`src/rtl/keypad_pkg.sv`:
```
// keypad_pkg: shared types, constants and the key code table for keypad_scanner.
//   kp_state_t : scanner FSM state
//   COL_IDLE   : column drive after reset (column 0 selected)
//   ROWS_NONE  : synchronized row value with no key down
//   key_map()  : (row, col) -> 4-bit hex key code
//   row_index(): lowest-index active-low row
package keypad_pkg;

   typedef enum logic [1:0] {
      SCAN     = 2'd0,
      DEBOUNCE = 2'd1,
      HELD     = 2'd2
   } kp_state_t;

   localparam logic [3:0] COL_IDLE  = 4'b1110;
   localparam logic [3:0] ROWS_NONE = 4'hF;

   function automatic logic [3:0] key_map(input logic [1:0] r, input logic [1:0] c);
      logic [3:0] code;
      case ({r, c})
         4'b00_00: code = 4'h1;
         4'b00_01: code = 4'h2;
         4'b00_10: code = 4'h3;
         4'b00_11: code = 4'hA;
         4'b01_00: code = 4'h4;
         4'b01_01: code = 4'h5;
         4'b01_10: code = 4'h6;
         4'b01_11: code = 4'hB;
         4'b10_00: code = 4'h7;
         4'b10_01: code = 4'h8;
         4'b10_10: code = 4'h9;
         4'b10_11: code = 4'hC;
         4'b11_00: code = 4'hE;   // '*'
         4'b11_01: code = 4'h0;
         4'b11_10: code = 4'hF;   // '#'
         default:  code = 4'hD;
      endcase
      return code;
   endfunction

   // Several rows low at once: the lowest index wins.
   function automatic logic [1:0] row_index(input logic [3:0] rows);
      logic [1:0] r;
      if (!rows[0])      r = 2'd0;
      else if (!rows[1]) r = 2'd1;
      else if (!rows[2]) r = 2'd2;
      else               r = 2'd3;
      return r;
   endfunction

endpackage

```
`src/rtl/keypad_scanner_scan_divider.sv`:
```
// scan_divider: free-running divider producing the keypad scan tick.
//   CLK   : system clock
//   CLEAR : asynchronous active-low reset
//   tick  : high for one CLK cycle when the divider is at SCAN_DIV-1
module scan_divider #(
   parameter int SCAN_DIV = 131072
) (
   input  logic CLK,
   input  logic CLEAR,
   output logic tick
);

   localparam int W = (SCAN_DIV > 2) ? $clog2(SCAN_DIV) : 1;
   localparam logic [W-1:0] LAST = W'(SCAN_DIV - 1);

   logic [W-1:0] div_cnt;

   always_ff @(posedge CLK or negedge CLEAR) begin
      if (!CLEAR)              div_cnt <= '0;
      else if (div_cnt == LAST) div_cnt <= '0;
      else                     div_cnt <= div_cnt + 1'b1;
   end

   assign tick = (div_cnt == LAST);

endmodule

```
`src/rtl/keypad_scanner.sv`:
```
// keypad_scanner: 4x4 active-low matrix keypad scanner with debounce.
//   CLK     : system clock
//   CLEAR   : asynchronous active-low reset
//   ROW     : keypad rows, active-low, asynchronous to CLK
//   COL     : column drive, active-low, one bit low at all times
//   KEY     : hex code of the last accepted key
//   VALID   : one-cycle strobe when KEY has just been updated
//   PRESSED : high while an accepted key is held
//   D0..D3  : 4-digit shift register of accepted keys ('*' clears),
//             present only when KEYPAD_SHIFT_DIGITS_EN is defined
//
// state    | meaning
// ---------+-----------------------------------------------------------
// SCAN     | walking columns, one per tick, waiting for any row low
// DEBOUNCE | column frozen, counting ticks the same row stays low
// HELD     | key accepted, column frozen, counting released ticks
module keypad_scanner
   import keypad_pkg::*;
#(
   parameter int SCAN_DIV     = 131072,
   parameter int DEBOUNCE_CNT = 4
) (
   input  logic       CLK,
   input  logic       CLEAR,
   input  logic [3:0] ROW,
   output logic [3:0] COL,
   output logic [3:0] KEY,
   output logic       VALID,
   output logic       PRESSED
`ifdef KEYPAD_SHIFT_DIGITS_EN
   ,
   output logic [3:0] D0,
   output logic [3:0] D1,
   output logic [3:0] D2,
   output logic [3:0] D3
`endif
);

   localparam logic [3:0] DB = 4'(DEBOUNCE_CNT);

   logic       tick;
   logic [3:0] rsync_meta;
   logic [3:0] rsync;
   kp_state_t  state;
   logic [1:0] col_idx;
   logic [3:0] cnt;
   logic [1:0] cap_r;

   logic       row_hit;
   logic [1:0] cur_r;
   logic [3:0] cnt_inc;
   logic       accept;
   logic [3:0] acc_key;

   scan_divider #(.SCAN_DIV(SCAN_DIV)) u_div (
      .CLK   (CLK),
      .CLEAR (CLEAR),
      .tick  (tick)
   );

   always_ff @(posedge CLK or negedge CLEAR) begin
      if (!CLEAR) begin
         rsync_meta <= ROWS_NONE;
         rsync      <= ROWS_NONE;
      end else begin
         rsync_meta <= ROW;
         rsync      <= rsync_meta;
      end
   end

   // In DEBOUNCE an accept requires cur_r == cap_r, so cur_r is the
   // accepted row in both accept paths.
   always_comb begin
      row_hit = (rsync != ROWS_NONE);
      cur_r   = row_index(rsync);
      cnt_inc = cnt + 4'd1;
      acc_key = key_map(cur_r, col_idx);
      accept  = 1'b0;
      if (tick && row_hit) begin
         if (state == SCAN && DB == 4'd1)
            accept = 1'b1;
         else if (state == DEBOUNCE && cur_r == cap_r && cnt_inc == DB)
            accept = 1'b1;
      end
   end

   always_ff @(posedge CLK or negedge CLEAR) begin
      if (!CLEAR) begin
         state   <= SCAN;
         COL     <= COL_IDLE;
         col_idx <= 2'd0;
         cnt     <= 4'd0;
         cap_r   <= 2'd0;
         KEY     <= 4'd0;
         VALID   <= 1'b0;
         PRESSED <= 1'b0;
      end else begin
         VALID <= 1'b0;
         if (accept) begin
            KEY     <= acc_key;
            VALID   <= 1'b1;
            PRESSED <= 1'b1;
            cnt     <= 4'd0;
            state   <= HELD;
         end else if (tick) begin
            case (state)
               SCAN: begin
                  if (row_hit) begin
                     cap_r <= cur_r;
                     cnt   <= 4'd1;
                     state <= DEBOUNCE;
                  end else begin
                     COL     <= {COL[2:0], COL[3]};
                     col_idx <= col_idx + 2'd1;
                  end
               end
               DEBOUNCE: begin
                  if (row_hit && cur_r == cap_r) begin
                     cnt <= cnt_inc;
                  end else begin
                     cnt   <= 4'd0;
                     state <= SCAN;
                  end
               end
               HELD: begin
                  if (row_hit) begin
                     cnt <= 4'd0;
                  end else if (cnt_inc == DB) begin
                     PRESSED <= 1'b0;
                     cnt     <= 4'd0;
                     state   <= SCAN;
                  end else begin
                     cnt <= cnt_inc;
                  end
               end
               default: state <= SCAN;
            endcase
         end
      end
   end

`ifdef KEYPAD_SHIFT_DIGITS_EN
   always_ff @(posedge CLK or negedge CLEAR) begin
      if (!CLEAR) begin
         D0 <= 4'd0;
         D1 <= 4'd0;
         D2 <= 4'd0;
         D3 <= 4'd0;
      end else if (accept) begin
         if (acc_key == 4'hE) begin
            D0 <= 4'd0;
            D1 <= 4'd0;
            D2 <= 4'd0;
            D3 <= 4'd0;
         end else begin
            D3 <= D2;
            D2 <= D1;
            D1 <= D0;
            D0 <= acc_key;
         end
      end
   end
`endif

endmodule

```
`config.mk`:
```
export PLATFORM = ihp-sg13g2
export DESIGN_NAME = keypad_scanner
export DESIGN_NICKNAME = d
export VERILOG_FILES = /design/src/rtl/keypad_pkg.sv /design/src/rtl/keypad_scanner_scan_divider.sv /design/src/rtl/keypad_scanner.sv
export SDC_FILE = /design/constraint.sdc
export NUM_CORES = 1
export LEC_CHECK = 0
export BUFFER_PORTS_ARGS = -buffer_cell sg13g2_buf_1
export CORE_MARGIN = 24
export CORE_UTILIZATION = 45
export DETAILED_ROUTE_END_ITERATION = 6
export PLACE_DENSITY = 0.64
export SLEW_MARGIN = 20
export SYNTH_ARGS = -nofsm -noshare
export SYNTH_HDL_FRONTEND = slang
export SYNTH_SLANG_ARGS = --single-unit
```
`constraint.sdc`:
```
create_clock -name CLK -period 3.6 [get_ports CLK]
set_clock_uncertainty 0.2 [all_clocks]
set_input_delay 0.54 -clock CLK [delete_from_list [all_inputs] [get_ports CLK]]
set_output_delay 0.54 -clock CLK [all_outputs]
set_load 0.02 [all_outputs]
```
**Word-level counts from Yosys, hierarchy flattened**

Memories as Yosys holds them, arrays and structs flattened. A register that Yosys moved wholly into a read port is not among the register bits.
Index checks and enable logic that the tools add are counted.

- Register bits: 41
- ROM bits: 64
- Logic and storage cells: 68
- Memories kept: 1

- $add $sub $neg: 3
- Eq/ne operators: 11
- Mux-type cells: 26
- Bitwise operators: 2
- Reductions and logical operators: 15

Memory list:

| memory | words | width | rd ports | clocked after memory_dff | wr ports | RTL line | RTL |
|---|---|---|---|---|---|---|---|
| (name not given) | 16 | 4 | 1 | 1 | 0 | keypad_pkg.sv:20 | `case ({r, c})` |

Operators by type and width:

| kind | count |
|---|---|
| two-way mux 4 bit | 6 |
| adder 17 x 1 -> 17 bit, second input constant | 1 |
| == test 17 bit, second input constant | 1 |
| two-way mux 17 bit | 1 |
| two-way mux 2 bit | 8 |
| inequality test 3 bit, second input constant | 4 |
| one-hot mux 4 bit (3 select lines) | 1 |
| AND reduction 4 bit | 3 |
| two-way mux 1 bit | 9 |
| one-hot mux 2 bit (3 select lines) | 1 |
| nonzero test 2 bit | 3 |
| AND reduction 5 bit | 1 |
| adder 4 x 1 -> 4 bit, second input constant | 1 |
| == test 4 x 3 -> 1 bit, second input constant | 1 |
| logical AND 1 bit | 4 |
| inequality test 4 bit, second input constant | 1 |
| nonzero test 4 bit | 1 |
| AND reduction 3 bit | 1 |
| adder 2 x 1 -> 2 bit, second input constant | 1 |
| == test 2 x 1 -> 1 bit, second input constant | 1 |
| == test 2 bit | 1 |
| == test 2 bit, second input constant | 1 |
| logical NOT 2 bit | 1 |
| inequality test 2 x 1 -> 1 bit, second input constant | 1 |
| 2 further kinds | 3 |

**Longest topological paths before layout**

Gate-level depths: netlist of the first run.

- Depth in word-level cells: 10
- Depth in mapped cells: 8

**Hierarchy**

A second synthesis of the first run with hierarchy kept.

- Cell total of the unflattened synthesis: 222
- Area total of the unflattened synthesis: 4078.6 um2

By module, submodules not included:

| module | instances | cells each | area each (um2) |
|---|---|---|---|
| keypad_scanner | 1 | 165 | 2763.2 |
| scan_divider | 1 | 57 | 1315.4 |

**Worst setup path before layout of the first run**

No wires, ideal clock.

- Kind: reg-to-reg
- Start point: reg u_div.div_cnt[0]
- End point: reg KEY[2]
- Arrival time: 1208 ps
- Path slack: 2075 ps
- Stages on the path, launching flop included: 9
- Buffers on the path: 2
- Clock period less this slack: 1525 ps
- Path through: dfrbpq_1 nand4_1 nor3_2 and3_1 buf_8 nand3_1 buf_4 nor3_2 a21o_1

- Longest elaborated chain between the ends: 3

Ends and longest elaborated chain:

| element | RTL line | RTL |
|---|---|---|
| start, declared | keypad_scanner_scan_divider.sv:16 | `logic [W-1:0] div_cnt;` |
| start signal, assigned | keypad_scanner_scan_divider.sv:21 | `else div_cnt <= div_cnt + 1'b1;` |
| == test 17 bit | keypad_scanner_scan_divider.sv:24 | `assign tick = (div_cnt == LAST);` |
| logical AND 1 bit | keypad_scanner.sv:79 | `if (tick && row_hit) begin` |
| two-way mux 1 bit | keypad_scanner.sv:79 |  |
| end, declared | keypad_scanner.sv:27 | `output logic [3:0] KEY,` |

Every way passes these cells.
A chain may end at the register's enable or synchronous reset.

**Worst setup path in the final report of the first run**

- Start point: reg u_div.div_cnt[0]
- End point: reg col_idx[1]

- Longest elaborated chain between the ends: 5

Ends and longest elaborated chain:

| element | RTL line | RTL |
|---|---|---|
| == test 17 bit * | keypad_scanner_scan_divider.sv:24 |  |
| logical AND 1 bit | keypad_scanner.sv:79 |  |
| two-way mux 1 bit | keypad_scanner.sv:79 |  |
| NOT 1 bit (no source line) | n/a |  |
| AND reduction 4 bit (no source line) * | n/a |  |
| end signal, assigned | keypad_scanner.sv:114 | `col_idx <= col_idx + 2'd1;` |
| end, declared | keypad_scanner.sv:45 | `logic [1:0] col_idx;` |

Every way passes the cells marked *; elsewhere a longest branch is shown, timed or not.

==> flow_summary.toml, run 1 <==
[final_layout]
nFillCells = 443
drive_above_1_share_pct = 6.06
area_growth_pct = 7.41
nets = 236
postLayoutCoreUtil_pct = 51.1
fin_area_um2 = 4050
num_antenna_cells = 0

[worst_setup_path]
endpoint_kind = "flip-flop"
path_class = "reg2reg"
path_cells = "nand4_1 -> nor3_2 -> and3_1 -> nand3_1 -> nor2_2 -> xor2_1"
start_kind = "flip-flop"
worst-path-max-fanout = 8
cp.required_ps = 3510
worst_path_max_delay_cell = "nand3_1"
crit_arrival_ps = 1800
path_buf_inv = 0
crit_family = "simple AND/OR/NAND/NOR gates"
max_stage_delay_ps = 370

[sta]
tightest_slew_ps = 462
hold_violations = 1
relSlewSlack_pct = 81.6
min_period_ps = 1880
fmax_ghz = 0.531
finalCritPeriodShare_pct = 52.3
drv_fanout = 0
setup_tns_ps = 0
hold_slack_ps = -0.818
rsz0062_at_grt = "no"
setup_viol = 0
report.final.slew_viol_count = 0

[clock_tree]
postCtsSetupBuffers = 0
cts-root-buf = "buf_4"
htreeDepth = 3
numCtsBuffers = 9
post_cts_resized = 0
cts_tree = "built"
insertion_delay_ps = 230
cts_num_sinks = 45
clk_pin_slew_ps = 40
cts.path.max_buffers = 2

[power_and_ir_drop]
ir_worst_vdd_mv = 1.89
finalPower_uw = 892
p_leak_nw = 261
power_density_nw_per_um2 = 220

[place]
routabilityCongestion = 0.468
hpwl_um = 3510
place_area_um2 = 3850
port_buffers = 15

[grt]
globalRoute.totalOverflow = 0
first_global_vias = 1422
grt_usage_pct = 3.77
grt_first_pass_wirelength_um = 7980
grt_max_degree = 9
antenna_found_initial = 0

[route]
avgViaCountPerCell = 5.94
drc = 0
wl_metal4_um = 41
firstDrtPassIters = 4
route.metal3.wl_um = 2350
wirelength_um = 4780
metal2_length_um = 2390
antenna_left = 0
first_iter_violations = 60
num_vias = 1372
wl_per_cell_um = 20.7

[die]
die_w_um = 140
core_um2 = 7930
dieArea_um2 = 19500
fp.dieH_um = 140
ios = 16
taps = 0
rows = 23
start_util_pct = 47.6

[yosys]
ys_ff_latch = 45
synth_comb_area_leader = "simple AND/OR/NAND/NOR gates"
synth_top_area_cell = "dfrbpq_1"
yosysMostFrequentCell = "dfrbpq_1"
syn-num-nets = 203
avgSynthCellArea_um2 = 19.1
ys_seq_area_share_pct = 58.5
yosys_warnings = 1
yosysUniqueCellTypes = 29
netlist_instances = 197
synth-xor-area-share_pct = 7.70
yosys-top-cells-area = "dfrbpq_1, xnor2_1, nand2_1, mux2_1, nand3_1"
synth-simple-area-share_pct = 17.2
synth_commonest_cells = "dfrbpq_1, nand2_1, inv_1"
yosysTopAreaCellShare_pct = 58.5
synth_mux_area_share_pct = 3.37
syn_area_um2 = 3770
synth-compound-area-share_pct = 7.94
synthFlopType = "dfrbpq_1"

[status]
violations = "negative hold slack"
outcome = "finished with violations"

[worst_hold_path]
hold_path.class = "reg2reg"

[job]
cap_violations = 0
==> registers in the layout (all words and copies together), names as in the netlist, 2 cells and up <==
signal,count
COL,4
KEY,4
cap_r,2
cnt,4
col_idx,2
rsync,4
rsync_meta,4
state,2
u_div.div_cnt,17
==> cells by family (layout without fill, tap and decap cells) <==
logic type | count (synthesis) | after routing
flops | 45 | 45
buf+inv | 24 | 58
mux | 7 | 7
simple gates | 70 | 70
xor+xnor | 20 | 20
compound gates | 31 | 31
==> per-layer routing <==
layer | track usage, % | part of all wire (%) | up-vias
Metal3 | 6.78 | 49 | 15
Metal2 | 8.43 | 50 | 585
Metal5 | 0 | 0 | -
Metal4 | 0 | 0.86 | 0
Metal1 | - | - | 772
==> cells in the final DEF, fill, tap and decap left out <==
cell type / instances
or2_1: 2
dfrbpq_1: 45
mux2_1: 7
or4_1: 1
nor3_2: 2
dlygate4sd3_1: 3
buf_1: 27
nand4_1: 3
nor2_1: 10
inv_1: 19
nand3b_1: 3
nor2_2: 1
and4_2: 2
buf_4: 9
nor4_1: 3
nand2_1: 18
o21ai_1: 13
a21o_1: 2
and2_1: 1
nor2b_1: 2
a22oi_1: 3
xnor2_1: 12
a21oi_1: 12
nand3_1: 14
a221oi_1: 1
and3_1: 2
nand2b_1: 1
nor3_1: 5
xor2_1: 8
==> where the power goes <==
group	total, mW	internal (mW)	switching (mW)
combinational	0.0174	0.00638	0.0110
clock	0.203	0.0943	0.108
sequential	0.672	0.671	0.00150
==> area by class of cell <==
| cell class | instances | area, µm² | share of cell area [%] |
|---|---|---|---|
| clock buffers | 9 | 131 | 3.23 |
| inverters | 16 | 87.1 | 2.15 |
| multi-input cells | 128 | 1370 | 33.7 |
| clock inverters | 3 | 16.3 | 0.403 |
| repair buffers | 30 | 245 | 6.05 |
| flip-flops and latches | 45 | 2200 | 54.4 |
==> timing repair <==
action / 4_1_cts / 5_1_grt
hold endpoints to repair: 3 / 0
setup endpoints to repair: 0 / 0
hold buffers: 3 / 0
==> worst register-to-register path, delay by kind of cell (launching register included) <==
kind / cells / stage delay (ps)
AND/OR/NAND/NOR: 5 / 1220
flip-flops: 1 / 230
XOR/XNOR: 1 / 110
==> through the flow <==
step / cells / setup slack (ps)
after floorplan: 197 / 2080
after global placement: 216 / 1780
after detailed placement: 216 / 1730
after CTS: 231 / 1710
after global routing: 231 / 1550
final: 231 / 1720
==> path summary, 6_finish.rpt <==
check | slack [ps] | end | from | cells past startpoint
setup / recovery | 1720 | col_idx[1] | u_div.div_cnt[0] | 6
hold / removal | -0.8 | rsync[0] | rsync_meta[0] | 0
setup reg to reg | 1720 | col_idx[1] | u_div.div_cnt[0] | 6
hold reg to reg | -0.8 | rsync[0] | rsync_meta[0] | 0
max in group asynchronous | 2320 | state[1] | CLEAR | 3
min in group asynchronous | 350 | COL[1] | CLEAR | 1
No activity file was read; power rests on OpenSTA's default activity.
==> run 2, diff against run 1 <==
- ABC_AREA: default -> 1
- PLACE_DENSITY: 0.64 -> 0.67
- clock period: 3.6 -> 1.7 ns (I/O delays scaled with it)
==> flow_summary.toml, run 2 <==
[status]
violations = "negative hold slack, negative setup slack"
outcome = "finished with violations"

[sta]
min_period_ps = 1850
setup_slack_ps = -145
report.final.slew_viol_count = 0
hold_violations = 1
rsz0062_at_grt = "yes"
relSlewSlack_pct = 90.6
finalCritPeriodShare_pct = 109
hold_slack_ps = -1.92
drv_fanout = 0
fmax_ghz = 0.542
setup_tns_ps = -2070
setup_viol = 20
tightest_slew_ps = 235

[route]
avgViaCountPerCell = 5.26
antenna_left = 0
firstDrtPassIters = 4
wirelength_um = 5130
wl_per_cell_um = 18.3
drc = 0
first_iter_violations = 99
num_vias = 1474

[worst_setup_path]
start_kind = "flip-flop"
max_stage_delay_ps = 190
reg2reg_from = "u_div.div_cnt[1]"
worst_path_max_delay_cell = "dfrbpq_2"
reg2reg_depth = 13
worst-path-max-fanout = 4
cp_common_cell = "nor3_2"
endpoint_kind = "flip-flop"
cp.required_ps = 1620
path_class = "reg2reg"
path_cells = "nand2_2 -> nor3_2 -> nand4_1 -> nor3_2 -> nand4_1 -> buf_2 -> nor3_2 -> nand3_1 -> nor2_2 -> nand3_1 -> buf_4 -> nor3_2 -> nand2b_1"
crit_arrival_ps = 1760
critical_path.startpoint = "u_div.div_cnt[1]"

[final_layout]
multi_input_area_um2 = 1180
largest_reg_flops = 17
largest-register = "u_div.div_cnt"
stdcell_count = 280
area_growth_pct = 23.1
seqCellArea_um2 = 2210
num_antenna_cells = 0
nets = 281
postLayoutCoreUtil_pct = 59.4
drive_above_1_share_pct = 12.1
final_cell_mix = "buf_1, dfrbpq_1, inv_1, nand2_1, o21ai_1"
nFillCells = 406
final_common_cell = "buf_1"

[die]
ios = 16
taps = 0
core_um2 = 7380
rows = 22
fp.dieH_um = 137
start_util_pct = 48.3
die_w_um = 137
dieArea_um2 = 18800

[yosys]
yosysTopAreaCellShare_pct = 61.8
yosys-top-cells-area = "dfrbpq_1, o21ai_1, inv_1, nand2_1, xnor2_1"
yosysUniqueCellTypes = 19
synthFlopType = "dfrbpq_1"
synth_top_area_cell = "dfrbpq_1"
ys_ff_latch = 45
synth_commonest_cells = "dfrbpq_1, inv_1, nand2_1"
yosysMostFrequentCell = "dfrbpq_1"
netlist_instances = 197
synth-xor-area-share_pct = 6.51
ys_seq_area_share_pct = 61.8
syn_area_um2 = 3570
yosys_warnings = 1
syn-num-nets = 203
synth-compound-area-share_pct = 7.94
synth-simple-area-share_pct = 18.0
synth_comb_area_leader = "simple AND/OR/NAND/NOR gates"
avgSynthCellArea_um2 = 18.1
synth_mux_area_share_pct = 0

[job]
cap_violations = 0

[place]
port_buffers = 15
hpwl_um = 3710
routabilityCongestion = 0.461
dpl_worst_slack_ps = -96.1
dp.cells = 245

[power_and_ir_drop]
ir_worst_vdd_mv = 5.04
p_leak_nw = 206
power_density_nw_per_um2 = 438

[worst_hold_path]
hold_path.class = "reg2reg"
min_path_cells = 0
min_from = "rsync_meta[3]"

[clock_tree]
cts-root-buf = "buf_4"
cts_tree = "built"
cts.path.max_buffers = 2
cts_num_sinks = 45
htreeDepth = 3
clk_pin_slew_ps = 50
insertion_delay_ps = 230
numCtsBuffers = 9

[grt]
grt_max_degree = 9
grt_usage_pct = 4.03
globalRoute.totalOverflow = 0
grt_first_pass_wirelength_um = 8730
first_global_vias = 1532
antenna_found_initial = 0
[run 2: per-layer routing]
layer	GRT usage, %	share of wire [%]	wire [µm]
Metal4	0.0708	1.3	66
Metal2	9.49	55	2810
Metal5	0	0	0
Metal3	6.84	44	2250
[run 2: kinds of logic (layout without fill, tap and decap cells)]
family,after synthesis,count (layout)
AOI/OAI and AO/OA,31,31
buffers and inverters,34,117
xor gates and xnor gates,16,16
and+or+nand+nor,71,71
DFF,45,45
[run 2: worst max-delay path: cells and delay by family (launching register included)]
kind / cells / cell delay, ps
simple gates: 11 / 1130
buf+inv: 2 / 220
flops: 1 / 190
[run 2: metrics by stage]
stage	cell area (µm²)	total power [mW]
after floorplan	3570	1.45
after detailed placement	3930	1.47
final	4390	1.92
after CTS	4360	1.93
after global placement	3930	1.47
after global routing	4390	1.98
[run 2: repair_timing]
item	4_1_cts	5_1_grt
setup endpoints to repair	20	26
pin swaps	4	7
hold buffers	7	0
hold endpoints to repair	7	0
setup buffers	14	5
resized for setup	8	6
[run 2: cell type report]
type / instances / area share (%)
inverter: 32 / 3.97
clock inverter: 3 / 0.372
sequential: 45 / 50.3
timing repair buffer: 69 / 14.8
clock buffer: 13 / 3.64
multi-input combinational: 118 / 26.8
[run 2: final timing paths]
kind | slack [ps] | to
worst max register to register | -150 | KEY[3]
max in group asynchronous | 440 | cnt[2]
worst min-delay path | -2 | rsync[3]
min in group asynchronous | 360 | COL[2]
worst min register to register | -2 | rsync[3]
worst max-delay path | -150 | KEY[3]
[run 2: power by group]
group / switching (mW) / total [mW] / internal [mW]
clock network: 0.228 / 0.454 / 0.226
registers: 0.00188 / 1.42 / 1.42
logic: 0.0248 / 0.0427 / 0.0179
total: 0.254 / 1.92 / 1.67
==> run 3, diff against run 2 <==
- GPL_TIMING_DRIVEN: default -> 0
==> flow_summary.toml, run 3 (synthesized netlist as in run 2, its figures left out) <==
[sta]
setup_viol = 20
tightest_slew_ps = 309
drv_fanout = 0
setup_slack_ps = -212
hold_slack_ps = 76.1
hold_violations = 0
rsz0062_at_grt = "yes"
fmax_ghz = 0.523
relSlewSlack_pct = 87.7
finalCritPeriodShare_pct = 112
report.final.slew_viol_count = 0
min_period_ps = 1910

[grt]
grt_first_pass_wirelength_um = 8580
grt_usage_pct = 4.09
globalRoute.totalOverflow = 0
first_global_vias = 1475
grt_max_degree = 9
antenna_found_initial = 0

[clock_tree]
numCtsBuffers = 9
htreeDepth = 3
insertion_delay_ps = 230
cts-root-buf = "buf_4"
cts_num_sinks = 45
clk_pin_slew_ps = 50
cts.path.max_buffers = 2
cts_tree = "built"

[die]
ios = 16
core_um2 = 7380
die_w_um = 137
start_util_pct = 48.3
taps = 0
rows = 22
fp.dieH_um = 137
dieArea_um2 = 18800

[final_layout]
final_common_cell = "buf_1"
area_growth_pct = 20.9
nets = 268
multi_input_area_um2 = 1180
nFillCells = 391
largest_reg_flops = 17
final_cell_mix = "buf_1, dfrbpq_1, inv_1, o21ai_1, nand2_1"
largest-register = "u_div.div_cnt"
drive_above_1_share_pct = 12.7
num_antenna_cells = 0
seqCellArea_um2 = 2210

[worst_setup_path]
cp.required_ps = 1610
path_class = "reg2reg"
crit_arrival_ps = 1820
start_kind = "flip-flop"
path_buf_inv = 4
crit_family = "simple AND/OR/NAND/NOR gates"
endpoint_kind = "flip-flop"
max_stage_delay_ps = 210
cp_common_cell = "nor3_2"
worst-path-max-fanout = 5
path_cells = "inv_4 -> nor3_2 -> nand4_1 -> nor3_2 -> nand4_1 -> nor3_2 -> nand3_1 -> nor2_2 -> buf_2 -> buf_1 -> nand3_1 -> buf_4 -> o21ai_1"
worst_path_max_delay_cell = "dfrbpq_2"

[route]
firstDrtPassIters = 4
antenna_left = 0
wirelength_um = 5250
wl_per_cell_um = 19.7
first_iter_violations = 70
avgViaCountPerCell = 5.42
drc = 0
num_vias = 1448

[power_and_ir_drop]
finalPower_mw = 1.93
power_density_nw_per_um2 = 447
p_leak_nw = 215
ir_worst_vdd_mv = 3.49

[status]
violations = "negative setup slack"
outcome = "finished with violations"

[place]
port_buffers = 15
hpwl_um = 3330
routabilityCongestion = 0.461

[worst_hold_path]
hold_path.class = "reg2reg"

[job]
cap_violations = 0
[run 3: cell type report]
class	count	share of cell area, %
sequential	45	51.3
timing repair buffer	54	12.3
buffer	2	0.884
clock inverter	3	0.379
multi-input combinational	118	27.3
clock buffer	13	3.70
inverter	32	4.17
[run 3: worst reg2reg max path, stage by stage (launching register included)]
cell and delay (ps):
dfrbpq_2 210, inv_4 30, nor3_2 110, nand4_1 150
nor3_2 130, nand4_1 180, nor3_2 120, nand3_1 130
nor2_2 80, buf_2 100, buf_1 80, nand3_1 80
buf_4 100, o21ai_1 80
[run 3: power breakdown]
group          internal, mW  switching [mW]
Clock                 0.226           0.233
Sequential             1.42         0.00179
Combinational        0.0184          0.0251
Total                  1.67           0.259
[run 3: metal layers]
metal,global-route usage (%),wire (µm),up-vias
Metal5,0,0,-
Metal4,0,181,0
Metal3,6.42,2320,29
Metal2,10.4,2750,614
Metal1,-,-,805
[run 3: metrics by stage]
step	setup WS, ps	TNS (ps)	instance area, µm²	cells	util (%)
floorplan	-356	-5940	3570	197	-
global placement	-624	-14480	3680	212	49.8
detailed placement	-781	-13180	3730	220	50.6
CTS	-292	-5040	4260	270	57.7
global route	-424	-7140	4310	267	58.4
finish	-212	-3290	4310	267	58.4
[run 3: timing repair]
| action | CTS | global route |
|---|---|---|
| endpoints found under the setup margin | 24 | 27 |
| setup buffers | 28 | 8 |
| hold buffers | 8 | 0 |
| pin swaps | 13 | 15 |
| resized for setup | 9 | 10 |
| endpoints found under the hold margin | 8 | 0 |
[run 3: final timing paths]
check | from | to | slack (ps) | cells after the start
max reg2reg | u_div.div_cnt[2] | cap_r[0] | -210 | 13
max in group asynchronous | CLEAR | PRESSED | 580 | 4
min reg2reg | u_div.div_cnt[11] | u_div.div_cnt[11] | 80 | 1
max | u_div.div_cnt[2] | cap_r[0] | -210 | 13
min | u_div.div_cnt[11] | u_div.div_cnt[11] | 80 | 1
min in group asynchronous | CLEAR | cnt[2] | 160 | 2
